`src/rtl/mult4x4_cmpx_ctrl_pkg.sv`:
```
// ---------------------------------------------------------------------------
// mult4x4_cmpx_ctrl_pkg : shared state encoding, op indices and select decode
// Revision: 1.0
// ---------------------------------------------------------------------------
`default_nettype none

package mult4x4_cmpx_ctrl_pkg;

    typedef enum logic [2:0] {
        ST_IDLE   = 3'd0,
        ST_LOAD   = 3'd1,
        ST_MSTART = 3'd2,
        ST_MWAIT  = 3'd3,
        ST_FINISH = 3'd4,
        ST_ABORT  = 3'd5
    } state_e;

    localparam logic [1:0] OP_XZ = 2'd0;
    localparam logic [1:0] OP_YW = 2'd1;
    localparam logic [1:0] OP_XW = 2'd2;
    localparam logic [1:0] OP_YZ = 2'd3;

    typedef struct packed {
        logic sel1;
        logic sel2;
        logic sel3;
        logic sub;
    } sel_t;

    // Re accumulates xz - yw, Im accumulates xw + yz
    function automatic sel_t sel_decode(input logic [1:0] op);
        sel_t s;
        s.sel1 = op[0];
        s.sel2 = op[1] ^ op[0];
        s.sel3 = ~op[1];
        s.sub  = (op == OP_YW);
        return s;
    endfunction

endpackage

`default_nettype wire

```
`src/rtl/cmpx_wait_timer.sv`:
```
// ---------------------------------------------------------------------------
// cmpx_wait_timer : CW-bit wait counter, flags when the count reaches TIMEOUT-1
// Revision: 1.0
// ---------------------------------------------------------------------------
`default_nettype none

module cmpx_wait_timer #(
    parameter int TIMEOUT = 64,
    parameter int CW      = 7
) (
    input  logic clk,
    input  logic rst,
    input  logic clr,
    input  logic en,
    output logic tc
);

    localparam logic [CW-1:0] TC_VAL = CW'(TIMEOUT - 1);

    logic [CW-1:0] cnt_q;
    logic [CW-1:0] cnt_d;

    always_comb begin
        cnt_d = cnt_q;
        if (clr) begin
            cnt_d = '0;
        end else if (en) begin
            cnt_d = cnt_q + CW'(1);
        end
    end

    // Flag is raised on the increment that lands on TIMEOUT-1
    assign tc = en && !clr && (cnt_d == TC_VAL);

    always_ff @(posedge clk or negedge rst) begin
        if (!rst) begin
            cnt_q <= '0;
        end else begin
            cnt_q <= cnt_d;
        end
    end

endmodule

`default_nettype wire

```
`src/rtl/mult4x4_cmpx_ctrl.sv`:
```
// ---------------------------------------------------------------------------
// mult4x4_cmpx_ctrl : sequencer for (x+jy)(z+jw) on a shared real 4x4 multiplier
// Revision: 1.0
// ---------------------------------------------------------------------------
`default_nettype none

module mult4x4_cmpx_ctrl
    import mult4x4_cmpx_ctrl_pkg::*;
#(
    parameter int TIMEOUT = 64,
    parameter int CW      = 7
) (
    input  logic clk,
    input  logic rst,
    input  logic start,
    input  logic done4x4,
    output logic ready,
    output logic done,
    output logic err,
    output logic ldx,
    output logic ldy,
    output logic ldz,
    output logic ldw,
    output logic sel1,
    output logic sel2,
    output logic sel3,
    output logic sub,
    output logic initR,
    output logic initI,
    output logic ldR,
    output logic ldI,
    output logic start4x4
);

    state_e     state_q, state_d;
    logic [1:0] op_q, op_d;
    logic       tmr_clr, tmr_en, tmr_tc;
    sel_t       sel;

    cmpx_wait_timer #(
        .TIMEOUT (TIMEOUT),
        .CW      (CW)
    ) u_wait_timer (
        .clk (clk),
        .rst (rst),
        .clr (tmr_clr),
        .en  (tmr_en),
        .tc  (tmr_tc)
    );

    always_ff @(posedge clk or negedge rst) begin
        if (!rst) begin
            state_q <= ST_IDLE;
            op_q    <= '0;
        end else begin
            state_q <= state_d;
            op_q    <= op_d;
        end
    end

    always_comb begin
        state_d  = state_q;
        op_d     = op_q;
        sel      = sel_decode(op_q);
        tmr_clr  = 1'b0;
        tmr_en   = 1'b0;
        ready    = 1'b0;
        done     = 1'b0;
        err      = 1'b0;
        ldx      = 1'b0;
        ldy      = 1'b0;
        ldz      = 1'b0;
        ldw      = 1'b0;
        sel1     = 1'b0;
        sel2     = 1'b0;
        sel3     = 1'b0;
        sub      = 1'b0;
        initR    = 1'b0;
        initI    = 1'b0;
        ldR      = 1'b0;
        ldI      = 1'b0;
        start4x4 = 1'b0;

        unique case (state_q)
            ST_IDLE: begin
                ready = 1'b1;
                if (start) state_d = ST_LOAD;
            end
            ST_LOAD: begin
                {ldx, ldy, ldz, ldw} = 4'b1111;
                initR   = 1'b1;
                initI   = 1'b1;
                op_d    = OP_XZ;
                state_d = ST_MSTART;
            end
            // done4x4 is deliberately not looked at here: it may still be high from the last product
            ST_MSTART: begin
                start4x4                = 1'b1;
                {sel1, sel2, sel3, sub} = sel;
                tmr_clr                 = 1'b1;
                state_d                 = ST_MWAIT;
            end
            ST_MWAIT: begin
                {sel1, sel2, sel3, sub} = sel;
                if (done4x4) begin
                    ldR = ~op_q[1];
                    ldI = op_q[1];
                    if (op_q == OP_YZ) begin
                        state_d = ST_FINISH;
                    end else begin
                        op_d    = op_q + 2'd1;
                        state_d = ST_MSTART;
                    end
                end else begin
                    tmr_en = 1'b1;
                    if (tmr_tc) state_d = ST_ABORT;
                end
            end
            ST_FINISH: begin
                done    = 1'b1;
                state_d = ST_IDLE;
            end
            ST_ABORT: begin
                err     = 1'b1;
                state_d = ST_IDLE;
            end
            default: state_d = ST_IDLE;
        endcase
    end

endmodule

`default_nettype wire

```
`config.mk`:
```
export PLATFORM = ihp-sg13g2
export DESIGN_NAME = mult4x4_cmpx_ctrl
export DESIGN_NICKNAME = d
export VERILOG_FILES = /design/src/rtl/mult4x4_cmpx_ctrl_pkg.sv /design/src/rtl/cmpx_wait_timer.sv /design/src/rtl/mult4x4_cmpx_ctrl.sv
export SDC_FILE = /design/constraint.sdc
export NUM_CORES = 1
export LEC_CHECK = 0
export BUFFER_PORTS_ARGS = -buffer_cell sg13g2_buf_2
export CORE_AREA = 22 22 85 88
export CTS_CLUSTER_SIZE = 6
export DETAILED_ROUTE_END_ITERATION = 7
export DIE_AREA = 0 0 107 110
export SLEW_MARGIN = 5
export SYNTH_ARGS = -nofsm -noshare
export SYNTH_HDL_FRONTEND = slang
export SYNTH_HIERARCHICAL = 1
export SYNTH_SLANG_ARGS = --single-unit
```
`constraint.sdc`:
```
create_clock -name clk -period 1.5 [get_ports clk]
set_input_delay 0 -clock clk [delete_from_list [all_inputs] [get_ports clk]]
set_output_delay 0 -clock clk [all_outputs]
set_load 0.05 [all_outputs]
```
==> results of run 1 <==
-- routing by layer --
| metal | vias up | global-route usage, % | part of all wire (%) |
|---|---|---|---|
| Metal1 | 325 | - | - |
| Metal2 | 262 | 7.56 | 54 |
| Metal3 | 6 | 5.10 | 44 |
| Metal4 | 0 | 0 | 1.5 |
| Metal5 | - | 0 | 0 |
-- through the flow --
| stage | cells | cell area (um^2) |
|---|---|---|
| global placement | 101 | 1380 |
| CTS | 104 | 1410 |
| global route | 104 | 1410 |
| floorplan | 83 | 1230 |
| detailed placement | 101 | 1380 |
| finish | 104 | 1410 |
-- sequential cells by signal, indices dropped and copies added (netlist names) --
register	count
u_wait_timer/cnt_q	7
state_q	3
op_q	2
-- cell type report --
class / count / share of cell area [%]
Multi-Input combinational cell: 57 / 38.4
Inverter: 8 / 3.09
Sequential cell: 12 / 41.8
Clock buffer: 3 / 1.93
Timing Repair Buffer: 24 / 14.8
-- worst max path at each step --
stage	start	end	slack, ns	depth (start not counted)
floorplan	state_q[0]	state_q[1]	0.17	8
global placement	state_q[0]	u_wait_timer/cnt_q[5]	0.33	7
detailed placement	state_q[0]	u_wait_timer/cnt_q[5]	0.29	7
CTS	state_q[0]	u_wait_timer/cnt_q[6]	0.25	7
global route	state_q[0]	u_wait_timer/cnt_q[5]	0.14	7
finish	state_q[0]	u_wait_timer/cnt_q[6]	0.24	7
-- power by group --
group | internal (mW) | switching, mW | total [mW]
clock network | 0.0402 | 0.0670 | 0.107
registers | 0.536 | 0.0718 | 0.608
logic | 0.190 | 0.467 | 0.657
-- cells in the final DEF, fill, tap and decap left out --
cell              n
sg13g2_buf_1      5
sg13g2_nand2_2    1
sg13g2_and2_1     1
sg13g2_or3_1      2
sg13g2_nand2_1    7
sg13g2_nand3_1    4
sg13g2_nand4_1    3
sg13g2_a22oi_1    1
sg13g2_nor2_1    10
sg13g2_inv_1      8
sg13g2_nor3_1     7
sg13g2_nor2b_2    2
sg13g2_o21ai_1    5
sg13g2_xnor2_1    2
sg13g2_nand2b_1   1
sg13g2_nand3b_1   1
sg13g2_xor2_1     3
sg13g2_dfrbpq_1  12
sg13g2_buf_2     22
sg13g2_a21oi_1    7
-- worst max-delay path, delay by kind of cell (launching register included) --
kind            cells  cell delay (ns)
simple gates        5             0.67
flops               1             0.25
compound gates      1             0.07
buf+inv             1             0.14
-- kinds of logic (layout without fill, tap and decap cells) --
kind of cell / Yosys count / in the layout / share of synthesized area, %
xor gates and xnor gates: 5 / 5 / 5.89
and+or+nand+nor: 39 / 39 / 28.3
buffers and inverters: 14 / 35 / 8.39
DFF: 12 / 12 / 47.7
AOI/OAI and AO/OA: 13 / 13 / 9.72
==> metrics.txt, run 1 <==
# TYPE chip_impl_metric gauge
chip_impl_info{name="r2r_start",value="state_q[0]"} 1
chip_impl_metric{name="wl",unit="um"} 2400
chip_impl_metric{name="timing.critical_path.slowest_cell_delay",unit="ns"} 0.25
chip_impl_info{name="status",value="finished clean"} 1
chip_impl_metric{name="flow.area_growth_from_synthesis",unit="%"} 14.3
chip_impl_metric{name="initial_core_util",unit="%"} 30.5
chip_impl_metric{name="die_width",unit="um"} 107
chip_impl_metric{name="ys_seq_elements",unit=""} 12
chip_impl_metric{name="cap_viol_max_count",unit=""} 0
chip_impl_info{name="synth_common_cells",value="12 x sg13g2_dfrbpq_1, 10 x sg13g2_nor2_1, 8 x sg13g2_inv_1"} 1
chip_impl_info{name="rsz_0062_raised_after_global_routing",value="false"} 1
chip_impl_metric{name="finalNetCount",unit=""} 110
chip_impl_metric{name="synth_sequential_area_ratio",unit="%"} 47.7
chip_impl_metric{name="cts_resized",unit=""} 0
chip_impl_metric{name="worst-r2r-cell-count",unit=""} 7
chip_impl_metric{name="grt_pass1_wl",unit="um"} 3800
chip_impl_metric{name="floorplan.core_area",unit="mm^2"} 0.00404
chip_impl_metric{name="hold_buf_count_cts",unit=""} 0
chip_impl_metric{name="globalRouteOverflowTotal",unit=""} 0
chip_impl_metric{name="regToRegSetupSlack",unit="ns"} 0.24
chip_impl_metric{name="grt_pass1_vias",unit=""} 606
chip_impl_metric{name="vias_per_cell",unit=""} 5.70
chip_impl_metric{name="timing_worst_slew_pin_value",unit="ns"} 0.205
chip_impl_metric{name="remaining_drc_errors",unit=""} 0
chip_impl_metric{name="p_leak",unit="nW"} 165
chip_impl_metric{name="top_level_ports",unit=""} 20
chip_impl_metric{name="whs",unit="ns"} 0.0445
chip_impl_metric{name="ys_types",unit=""} 20
chip_impl_info{name="synth_most_common_cell",value="sg13g2_dfrbpq_1"} 1
chip_impl_metric{name="clk_path_buf_depth",unit=""} 2
chip_impl_metric{name="setup_slack",unit="ns"} 0.241
chip_impl_metric{name="fanout_violations",unit=""} 0
chip_impl_info{name="slowest_stage",value="sg13g2_dfrbpq_1"} 1
chip_impl_metric{name="io_buffer_count",unit=""} 19
chip_impl_metric{name="clock-skew-final",unit="ns"} 0.000849
chip_impl_metric{name="worstPathRequired",unit="ns"} 1.55
chip_impl_info{name="timing.critical_path.from_type",value="flop"} 1
chip_impl_info{name="ys_dominant_reg_cell",value="sg13g2_dfrbpq_1"} 1
chip_impl_metric{name="worstHoldPathCells",unit=""} 3
chip_impl_metric{name="maximum_number_of_pins_on_one_net_before_global_route_repair",unit=""} 9
chip_impl_metric{name="register_clock_pin_slew_on_the_reported_worst_setup_and_hold_paths",unit="ns"} 0.07
chip_impl_info{name="worst_setup_path_end_kind",value="flop"} 1
chip_impl_metric{name="final_slew_viol_count",unit=""} 0
chip_impl_metric{name="detailroute.via_count",unit=""} 593
chip_impl_metric{name="timing.final.crit_share",unit="%"} 83.9
chip_impl_metric{name="route.antenna.remaining_nets",unit=""} 0
chip_impl_metric{name="post-layout-total-power",unit="mW"} 1.37
chip_impl_metric{name="path_max_fanout",unit=""} 6
chip_impl_metric{name="groute.usage.overall",unit="%"} 3.10
chip_impl_metric{name="die-area",unit="mm^2"} 0.0118
chip_impl_info{name="timing.setup.critical_path_class",value="reg -> reg"} 1
chip_impl_info{name="ctsRootBufferMaster",value="sg13g2_buf_2"} 1
chip_impl_metric{name="detail_route.iter0.violations",unit=""} 82
chip_impl_info{name="cts_tree",value="done"} 1
chip_impl_metric{name="placementRows",unit=""} 17
chip_impl_metric{name="max_freq",unit="MHz"} 794
chip_impl_info{name="timing.hold.worst.start",value="start"} 1
chip_impl_metric{name="number_of_clock_sinks",unit=""} 12
chip_impl_metric{name="detailedPlacementHpwl",unit="um"} 1930
chip_impl_metric{name="gp_routability_congestion",unit=""} 0.549
chip_impl_metric{name="yosysWarnings",unit=""} 4
chip_impl_info{name="holdCritPathClass",value="in -> reg"} 1
chip_impl_metric{name="vdd_ir_drop_max",unit="mV"} 4.65
chip_impl_metric{name="multiInputGateArea",unit="um^2"} 541
chip_impl_metric{name="netlist_area_before_placement",unit="mm^2"} 0.00123
chip_impl_info{name="leading_cell_types_by_total_area_after_synthesis",value="sg13g2_dfrbpq_1 48%, sg13g2_nor2_1 5.9%, sg13g2_a21oi_1 5.2%, sg13g2_nor3_1 5.2%, sg13g2_nand2_1 4.1%"} 1
chip_impl_metric{name="portion_of_synthesized_cell_area_occupied_by_the_leading_cell_type",unit="%"} 47.7
chip_impl_metric{name="netlist_instances",unit=""} 83
chip_impl_info{name="synth_top_cell_by_area",value="sg13g2_dfrbpq_1"} 1
chip_impl_metric{name="num_tap_cells",unit=""} 0
chip_impl_metric{name="detailedPlace.worstSlack",unit="ns"} 0.290
chip_impl_metric{name="utilization",unit="%"} 34.8
chip_impl_metric{name="layout.filler_cells",unit=""} 290
chip_impl_metric{name="antenna-diode-count",unit=""} 0
chip_impl_metric{name="antenna_found_initial",unit=""} 0
chip_impl_info{name="regToRegEndpoint",value="u_wait_timer/cnt_q[6]"} 1
chip_impl_metric{name="metal2Wirelength",unit="um"} 1300
chip_impl_metric{name="finalHoldViolations",unit=""} 0
chip_impl_metric{name="finalSetupTns",unit="ns"} 0
chip_impl_metric{name="power_per_cell_area",unit="mW/mm^2"} 975
chip_impl_metric{name="detailedRoute.firstPassIterationCount",unit=""} 4
chip_impl_info{name="crit_chain",value="nor2b_2, nand2_2, nor2_1, nand4_1, buf_1, or3_1, a21oi_1"} 1
chip_impl_metric{name="clk-insertion-delay-late",unit="ns"} 0.17
chip_impl_metric{name="cts.repair_timing.setup_buffer_count",unit=""} 0
chip_impl_metric{name="synth_fp_nets",unit=""} 87
chip_impl_info{name="min_to",value="state_q[0]"} 1
chip_impl_metric{name="synth.avg_cell_area",unit="um^2"} 14.8
chip_impl_metric{name="htree_levels",unit=""} 1
chip_impl_metric{name="arrival",unit="ns"} 1.31
chip_impl_metric{name="metal4WireLength",unit="um"} 36
chip_impl_metric{name="finalSetupViolations",unit=""} 0
chip_impl_metric{name="wl_metal3",unit="um"} 1060
chip_impl_metric{name="wire_per_inst",unit="um"} 23.1
chip_impl_metric{name="die_y",unit="um"} 110
chip_impl_metric{name="cts_made_buffers",unit=""} 3
chip_impl_metric{name="drive_above_1_share",unit="%"} 24.0
chip_impl_metric{name="period_needed",unit="ns"} 1.26
chip_impl_metric{name="slew_headroom",unit="%"} 91.8
chip_impl_metric{name="sequential_cell_area",unit="um^2"} 588
Power figures use the tool's default switching activity.
==> run 2: changes to the inputs <==
Settings changed: ABC_AREA from default to 1.
Clock period 1.5 ns to 1.27 ns, I/O delays scaled along.
==> run 2 against run 1 <==
  * Final cell count is 34% higher
  * Wire length is 19% higher
  * Largest power group unchanged
  * Core utilization is 8.0 points higher
  * Maximum frequency is 9.6% lower
  * Clock-buffer cell count is 1 higher
  * Sequential cell count stayed put
  * Critical path type unchanged
  * Final area is 23% higher
  * Non-clock buffer count is 20 higher
  * The flow now finishes with violations (negative setup slack)
  * Power is 41% higher
  * Clock skew is 0.0012 ns higher
  * Sequential power is 15% higher
  * Global-route usage is 0.40 points higher
==> metrics.txt, run 2 <==
# TYPE chip_impl_metric gauge
chip_impl_metric{name="portion_of_synthesized_cell_area_occupied_by_the_leading_cell_type",unit="%"} 45.5
chip_impl_metric{name="top_level_ports",unit=""} 20
chip_impl_metric{name="post_dp_cell_area",unit="mm^2"} 0.00156
chip_impl_metric{name="gp_routability_congestion",unit=""} 0.539
chip_impl_metric{name="num_tap_cells",unit=""} 0
chip_impl_info{name="layout.cells.most_common_list",value="25 x sg13g2_buf_1, 21 x sg13g2_buf_2, 11 x sg13g2_inv_1, 11 x sg13g2_dfrbpq_1"} 1
chip_impl_metric{name="netlist_instances",unit=""} 96
chip_impl_metric{name="detailedRoute.firstPassIterationCount",unit=""} 4
chip_impl_metric{name="floorplan.core_area",unit="mm^2"} 0.00404
chip_impl_metric{name="antenna-diode-count",unit=""} 0
chip_impl_metric{name="maximum_number_of_pins_on_one_net_before_global_route_repair",unit=""} 8
chip_impl_metric{name="detailroute.via_count",unit=""} 715
chip_impl_metric{name="synth_sequential_area_ratio",unit="%"} 45.5
chip_impl_info{name="regToRegEndpoint",value="state_q[2]"} 1
chip_impl_metric{name="period_needed",unit="ns"} 1.39
chip_impl_info{name="holdCritPathClass",value="in -> async"} 1
chip_impl_info{name="rsz_0062_raised_after_global_routing",value="true"} 1
chip_impl_info{name="cp_top_family",value="simple AND/OR/NAND/NOR gates"} 1
chip_impl_info{name="r2r_start",value="state_q[0]"} 1
chip_impl_metric{name="netlist_area_before_placement",unit="mm^2"} 0.00129
chip_impl_info{name="timing.critical_path.from_type",value="flop"} 1
chip_impl_metric{name="ys_seq_elements",unit=""} 12
chip_impl_info{name="regMostFlops",value="u_wait_timer/cnt_q"} 1
chip_impl_info{name="cts_tree",value="done"} 1
chip_impl_metric{name="synth_fp_nets",unit=""} 100
chip_impl_metric{name="timing.final.crit_share",unit="%"} 110
chip_impl_metric{name="placementRows",unit=""} 17
chip_impl_metric{name="wire_per_inst",unit="um"} 20.6
chip_impl_metric{name="globalRouteOverflowTotal",unit=""} 0
chip_impl_metric{name="slew_headroom",unit="%"} 91.4
chip_impl_info{name="leading_cell_types_by_total_area_after_synthesis",value="sg13g2_dfrbpq_1 46%, sg13g2_nor2_1 8.4%, sg13g2_nand2_1 6.7%, sg13g2_inv_1 5.5%, sg13g2_nand3_1 4.2%"} 1
chip_impl_metric{name="groute.usage.overall",unit="%"} 3.50
chip_impl_metric{name="clock-skew-final",unit="ns"} 0.00201
chip_impl_metric{name="metal2Wirelength",unit="um"} 1630
chip_impl_metric{name="initial_core_util",unit="%"} 32.0
chip_impl_metric{name="yosysWarnings",unit=""} 4
chip_impl_metric{name="critical_path.n_buffers_inverters",unit=""} 5
chip_impl_info{name="timing.setup.critical_path_class",value="reg -> reg"} 1
chip_impl_metric{name="remaining_drc_errors",unit=""} 0
chip_impl_metric{name="clk-insertion-delay-late",unit="ns"} 0.17
chip_impl_metric{name="wl_metal3",unit="um"} 1130
chip_impl_metric{name="timing_worst_slew_pin_value",unit="ns"} 0.217
chip_impl_metric{name="worst-r2r-cell-count",unit=""} 18
chip_impl_metric{name="final_slew_viol_count",unit=""} 0
chip_impl_metric{name="finalSetupViolations",unit=""} 2
chip_impl_metric{name="die-area",unit="mm^2"} 0.0118
chip_impl_metric{name="flow.area_growth_from_synthesis",unit="%"} 34.0
chip_impl_metric{name="finalHoldViolations",unit=""} 0
chip_impl_metric{name="max_freq",unit="MHz"} 718
chip_impl_metric{name="detailedPlacementHpwl",unit="um"} 2200
chip_impl_metric{name="utilization",unit="%"} 42.8
chip_impl_info{name="cpMostUsedCell",value="sg13g2_nor2_2"} 1
chip_impl_metric{name="cap_viol_max_count",unit=""} 0
chip_impl_metric{name="metal4WireLength",unit="um"} 97
chip_impl_metric{name="p_leak",unit="nW"} 152
chip_impl_metric{name="synth.avg_cell_area",unit="um^2"} 13.5
chip_impl_info{name="synth_most_common_cell",value="sg13g2_nor2_1"} 1
chip_impl_metric{name="timing.critical_path.slowest_cell_delay",unit="ns"} 0.21
chip_impl_metric{name="clk_path_buf_depth",unit=""} 2
chip_impl_metric{name="path_max_fanout",unit=""} 4
chip_impl_metric{name="ys_types",unit=""} 18
chip_impl_metric{name="vias_per_cell",unit=""} 5.14
chip_impl_info{name="slowest_stage",value="sg13g2_dfrbpq_2"} 1
chip_impl_metric{name="hold_buf_count_cts",unit=""} 0
chip_impl_metric{name="cts_made_buffers",unit=""} 3
chip_impl_metric{name="finalNetCount",unit=""} 144
chip_impl_metric{name="htree_levels",unit=""} 1
chip_impl_metric{name="wl",unit="um"} 2860
chip_impl_info{name="layout_commonest_cell",value="sg13g2_buf_1"} 1
chip_impl_metric{name="layout.filler_cells",unit=""} 266
chip_impl_info{name="synth_common_cells",value="15 x sg13g2_nor2_1, 13 x sg13g2_inv_1, 12 x sg13g2_dfrbpq_1, 12 x sg13g2_nand2_1"} 1
chip_impl_metric{name="post-route-cell-area",unit="mm^2"} 0.00173
chip_impl_info{name="status",value="finished with violations"} 1
chip_impl_metric{name="antenna_found_initial",unit=""} 0
chip_impl_info{name="ys_dominant_reg_cell",value="sg13g2_dfrbpq_1"} 1
chip_impl_metric{name="number_of_flip_flops_under_the_largest_register_name",unit=""} 7
chip_impl_info{name="failed_checks",value="negative setup slack"} 1
chip_impl_metric{name="detailedPlace.worstSlack",unit="ns"} -0.124
chip_impl_info{name="ctsRootBufferMaster",value="sg13g2_buf_2"} 1
chip_impl_metric{name="route.antenna.remaining_nets",unit=""} 0
chip_impl_metric{name="detail_route.iter0.violations",unit=""} 26
chip_impl_info{name="largest_registers",value="u_wait_timer/cnt_q x7, state_q x3, op_q x2"} 1
chip_impl_metric{name="io_buffer_count",unit=""} 19
chip_impl_metric{name="drive_above_1_share",unit="%"} 36.0
chip_impl_info{name="crit_chain",value="inv_4, nor2_2, nand2_2, nor2_2, buf_2, nand2_1, inv_1, buf_1, nor3_2, nor2b_2, nand2_2, nor2_2, nand2_1, nor2_2, inv_1, nand3_1, nand2_1, nor2_1"} 1
chip_impl_metric{name="grt_pass1_wl",unit="um"} 4520
chip_impl_info{name="synth_top_cell_by_area",value="sg13g2_dfrbpq_1"} 1
chip_impl_metric{name="worstPathRequired",unit="ns"} 1.32
chip_impl_metric{name="die_width",unit="um"} 107
chip_impl_metric{name="arrival",unit="ns"} 1.45
chip_impl_metric{name="regToRegSetupSlack",unit="ns"} -0.12
chip_impl_metric{name="vdd_ir_drop_max",unit="mV"} 11.1
chip_impl_metric{name="grt_pass1_vias",unit=""} 756
chip_impl_metric{name="number_of_clock_sinks",unit=""} 12
chip_impl_metric{name="setup_slack",unit="ns"} -0.122
chip_impl_info{name="worst_setup_path_end_kind",value="flop"} 1
chip_impl_metric{name="die_y",unit="um"} 110
chip_impl_metric{name="finalSetupTns",unit="ns"} -0.201
chip_impl_metric{name="fanout_violations",unit=""} 0
chip_impl_metric{name="power_per_cell_area",unit="mW/mm^2"} 1120
chip_impl_metric{name="register_clock_pin_slew_on_the_reported_worst_setup_and_hold_paths",unit="ns"} 0.07
run 2: final cells by class:
cell class	count	area (um^2)	share of cell area (%)
timing repair buffer	44	385	22.2
sequential	12	590	34.1
multi-input combinational	64	626	36.2
clock buffer	4	34.5	1.99
inverter	15	96.2	5.56
run 2: repair_timing:
action / in CTS / in global routing
pin swaps: 3 / 2
resized for setup: 4 / 13
endpoints found under the setup margin: 2 / 6
setup buffers: 8 / 3
run 2: layer usage:
| metal | vias to the layer above | track usage, % | share of wire [%] |
|---|---|---|---|
| Metal5 | - | 0 | 0 |
| Metal1 | 393 | - | - |
| Metal4 | 0 | 0 | 3.4 |
| Metal2 | 299 | 9.27 | 57 |
| Metal3 | 23 | 5.19 | 40 |
run 2: metrics by stage:
step           hold WS [ns]  std cells  power (mW)
6_report             0.0724        139        1.94
5_1_grt              0.0697        139        2.06
4_1_cts              0.0706        139        1.91
3_5_place_dp          0.254        127        1.73
3_3_place_gp          0.244        127        1.71
2_1_floorplan        0.0970         96        1.43
run 2: how the worst max path moves through the flow:
stage                    start  slack, ns  depth (start not counted)         end
finish              state_q[0]      -0.12                         18  state_q[2]
global route        state_q[0]      -0.26                         18  state_q[2]
CTS                 state_q[0]      -0.09                         14  state_q[2]
detailed placement  state_q[0]      -0.12                         16  state_q[2]
global placement    state_q[0]      -0.08                         16  state_q[2]
floorplan           state_q[0]      -0.12                         14  state_q[2]
run 2: where the power goes:
part	total [mW]	switching [mW]	internal, mW
combinational	1.11	0.749	0.357
clock	0.132	0.0757	0.0560
sequential	0.701	0.0511	0.650
total	1.94	0.876	1.06
run 2: kinds of logic after synthesis:
kind of cell / count (synthesis) / synth area share [%]
AOI/OAI and AO/OA: 7 / 4.92
DFF: 12 / 45.5
buffers and inverters: 20 / 9.97
and+or+nand+nor: 57 / 39.6
run 2: worst register-to-register path, delay by kind of cell (launching register included):
| kind | cells | stage delay [ns] |
|---|---|---|
| DFF | 1 | 0.21 |
| buffers and inverters | 5 | 0.27 |
| and+or+nand+nor | 13 | 0.82 |
==> run 3: changes to the inputs <==
Settings changed: BUFFER_PORTS_ARGS -buffer_cell sg13g2_buf_2 to -buffer_cell sg13g2_buf_4.
==> run 3 against run 2 <==
  * The flow still finishes with violations (negative setup slack)
  * Register-to-register slack worse by 0.05 ns
  * Power increased by 6.3%
  * Clock skew is 0.0023 ns higher
  * Critical path depth fell by 3
  * Sequential share of layout area is 2.7 points lower
  * Maximum frequency is 3.2% lower
  * Die area unchanged
  * Via count up 7.1%
  * Final area increased by 8.5%
  * First-iteration DRC count up 130%
  * Wire length fell by 2.5%
  * Non-clock buffer count up 8
  * Largest cell class unchanged
  * Highest routed layer unchanged
==> metrics.txt, run 3 (same netlist as run 2, synthesis figures left out) <==
# TYPE chip_impl_metric gauge
chip_impl_metric{name="globalRouteOverflowTotal",unit=""} 0
chip_impl_metric{name="detailedPlace.worstSlack",unit="ns"} -0.103
chip_impl_metric{name="top_level_ports",unit=""} 20
chip_impl_metric{name="vdd_ir_drop_max",unit="mV"} 8.40
chip_impl_metric{name="worstPathRequired",unit="ns"} 1.34
chip_impl_metric{name="worst-r2r-cell-count",unit=""} 15
chip_impl_info{name="rsz_0062_raised_after_global_routing",value="true"} 1
chip_impl_metric{name="detailedPlacementHpwl",unit="um"} 2150
chip_impl_info{name="worst_setup_path_end_kind",value="flop"} 1
chip_impl_metric{name="clk_path_buf_depth",unit=""} 2
chip_impl_metric{name="finalSetupViolations",unit=""} 5
chip_impl_metric{name="slew_headroom",unit="%"} 94.0
chip_impl_info{name="cts_tree",value="done"} 1
chip_impl_metric{name="final_slew_viol_count",unit=""} 0
chip_impl_metric{name="register_clock_pin_slew_on_the_reported_worst_setup_and_hold_paths",unit="ns"} 0.07
chip_impl_info{name="worstSetupStartpoint",value="state_q[0]"} 1
chip_impl_metric{name="placementRows",unit=""} 17
chip_impl_metric{name="arrival",unit="ns"} 1.51
chip_impl_metric{name="num_tap_cells",unit=""} 0
chip_impl_metric{name="number_of_clock_sinks",unit=""} 12
chip_impl_metric{name="die_y",unit="um"} 110
chip_impl_metric{name="finalNetCount",unit=""} 152
chip_impl_metric{name="clk-insertion-delay-late",unit="ns"} 0.17
chip_impl_metric{name="gp_routability_congestion",unit=""} 0.539
chip_impl_metric{name="max_freq",unit="MHz"} 695
chip_impl_metric{name="fanout_violations",unit=""} 0
chip_impl_metric{name="number_of_flip_flops_under_the_largest_register_name",unit=""} 7
chip_impl_metric{name="finalHoldViolations",unit=""} 0
chip_impl_metric{name="die_width",unit="um"} 107
chip_impl_info{name="ctsRootBufferMaster",value="sg13g2_buf_2"} 1
chip_impl_metric{name="groute.usage.overall",unit="%"} 3.56
chip_impl_metric{name="hold_buf_count_cts",unit=""} 0
chip_impl_metric{name="flow.area_growth_from_synthesis",unit="%"} 45.4
chip_impl_metric{name="floorplan.core_area",unit="mm^2"} 0.00404
chip_impl_info{name="layout.cells.most_common_list",value="33 x sg13g2_buf_1, 17 x sg13g2_buf_4, 11 x sg13g2_inv_1, 11 x sg13g2_nand2_1, 11 x sg13g2_dfrbpq_1"} 1
chip_impl_info{name="status",value="finished with violations"} 1
chip_impl_info{name="regToRegEndpoint",value="state_q[2]"} 1
chip_impl_metric{name="antenna_found_initial",unit=""} 0
chip_impl_metric{name="p_leak",unit="nW"} 144
chip_impl_metric{name="io_buffer_count",unit=""} 19
chip_impl_metric{name="clock-skew-final",unit="ns"} 0.00430
chip_impl_metric{name="route.antenna.remaining_nets",unit=""} 0
chip_impl_metric{name="post-place-cells",unit=""} 130
chip_impl_metric{name="stdcell_count",unit=""} 147
chip_impl_metric{name="power_per_cell_area",unit="mW/mm^2"} 1100
chip_impl_metric{name="detailroute.via_count",unit=""} 766
chip_impl_metric{name="cap_viol_max_count",unit=""} 0
chip_impl_metric{name="wl",unit="um"} 2790
chip_impl_metric{name="drive_above_1_share",unit="%"} 33.3
chip_impl_info{name="timing.setup.critical_path_class",value="reg -> reg"} 1
chip_impl_metric{name="die-area",unit="mm^2"} 0.0118
chip_impl_metric{name="timing.final.crit_share",unit="%"} 113
chip_impl_metric{name="detail_route.iter0.violations",unit=""} 59
chip_impl_metric{name="finalSetupTns",unit="ns"} -0.456
chip_impl_info{name="r2r_start",value="state_q[0]"} 1
chip_impl_info{name="timing.critical_path.from_type",value="flop"} 1
chip_impl_metric{name="initial_core_util",unit="%"} 32.0
chip_impl_metric{name="timing_worst_slew_pin_value",unit="ns"} 0.151
chip_impl_metric{name="htree_levels",unit=""} 1
chip_impl_metric{name="utilization",unit="%"} 46.5
chip_impl_metric{name="remaining_drc_errors",unit=""} 0
chip_impl_metric{name="path_max_fanout",unit=""} 4
chip_impl_metric{name="regToRegSetupSlack",unit="ns"} -0.17
chip_impl_metric{name="maximum_number_of_pins_on_one_net_before_global_route_repair",unit=""} 9
chip_impl_info{name="failed_checks",value="negative setup slack"} 1
chip_impl_metric{name="vias_per_cell",unit=""} 5.21
chip_impl_info{name="regMostFlops",value="u_wait_timer/cnt_q"} 1
chip_impl_metric{name="wire_per_inst",unit="um"} 19.0
chip_impl_metric{name="setup_slack",unit="ns"} -0.168
chip_impl_metric{name="antenna-diode-count",unit=""} 0
chip_impl_info{name="largest_registers",value="u_wait_timer/cnt_q x7, state_q x3, op_q x2"} 1
chip_impl_metric{name="cts_made_buffers",unit=""} 3
chip_impl_info{name="holdCritPathClass",value="in -> async"} 1
chip_impl_metric{name="detailedRoute.firstPassIterationCount",unit=""} 4
chip_impl_metric{name="period_needed",unit="ns"} 1.44
chip_impl_info{name="layout_commonest_cell",value="sg13g2_buf_1"} 1
chip_impl_metric{name="grt_pass1_vias",unit=""} 756
chip_impl_metric{name="grt_pass1_wl",unit="um"} 4590
[run 3: changes by cell type in the layout (fill, tap and decap cells not counted)]
cell and delta:
sg13g2_buf_4 +17, sg13g2_nor2b_1 +1, sg13g2_nand2_2 -1, sg13g2_buf_2 -17
sg13g2_nand2_1 +1, sg13g2_buf_1 +8, sg13g2_nor2b_2 -1, sg13g2_nor2_2 +1
sg13g2_nor2_1 -1
[run 3: worst max-delay path, cell delays in order (launching register included)]
cell and delay, ns:
sg13g2_dfrbpq_2 0.22, sg13g2_inv_4 0.03, sg13g2_nor2_2 0.06, sg13g2_nand2_2 0.06, sg13g2_nor2_2 0.08, sg13g2_nand3_1 0.09, sg13g2_buf_1 0.09, sg13g2_nor3_2 0.13
sg13g2_nand3_1 0.14, sg13g2_nand2b_2 0.05, sg13g2_nor2b_2 0.12, sg13g2_nor2_2 0.04, sg13g2_inv_2 0.03, sg13g2_nand3_1 0.11, sg13g2_nand2_1 0.07, sg13g2_nor2_2 0.03
[run 3: stage by stage]
step / area (um^2) / power (mW) / hold slack, ns
after detailed placement: 1690 / 1.84 / 0.221
after CTS: 1790 / 2.02 / 0.0360
final: 1880 / 2.06 / 0.0392
after global routing: 1880 / 2.19 / 0.0208
after global placement: 1690 / 1.83 / 0.219
after floorplan: 1300 / 1.43 / 0.0970
[run 3: power breakdown]
| group | internal, mW | total, mW | switching, mW |
|---|---|---|---|
| clock network | 0.0561 | 0.135 | 0.0784 |
| logic | 0.468 | 1.22 | 0.754 |
| registers | 0.650 | 0.706 | 0.0554 |
[run 3: what timing repair did]
action	in CTS	in global routing
setup endpoints to repair	2	6
resized for setup	1	12
pin swaps	4	5
setup buffers	8	7
[run 3: worst max-delay path by stage]
stage | endpoint | slack [ns] | depth (start not counted)
after CTS | state_q[2] | -0.10 | 15
after floorplan | state_q[2] | -0.12 | 14
after global placement | state_q[2] | -0.08 | 17
after detailed placement | state_q[2] | -0.10 | 14
final | state_q[2] | -0.17 | 15
after global routing | state_q[2] | -0.27 | 16
[run 3: cell type report]
cell class	count	area, um^2
Fill cell	261	2160
Multi-Input combinational cell	64	622
Timing Repair Buffer	52	535
Sequential cell	12	590
Inverter	15	96.2
Clock buffer	4	34.5
[run 3: routing by layer]
| layer | global-route usage (%) | up-vias | wire length [um] |
|---|---|---|---|
| Metal2 | 9.40 | 330 | 1550 |
| Metal1 | - | 411 | - |
| Metal3 | 5.29 | 25 | 1130 |
| Metal5 | 0 | - | 0 |
| Metal4 | 0 | 0 | 102 |
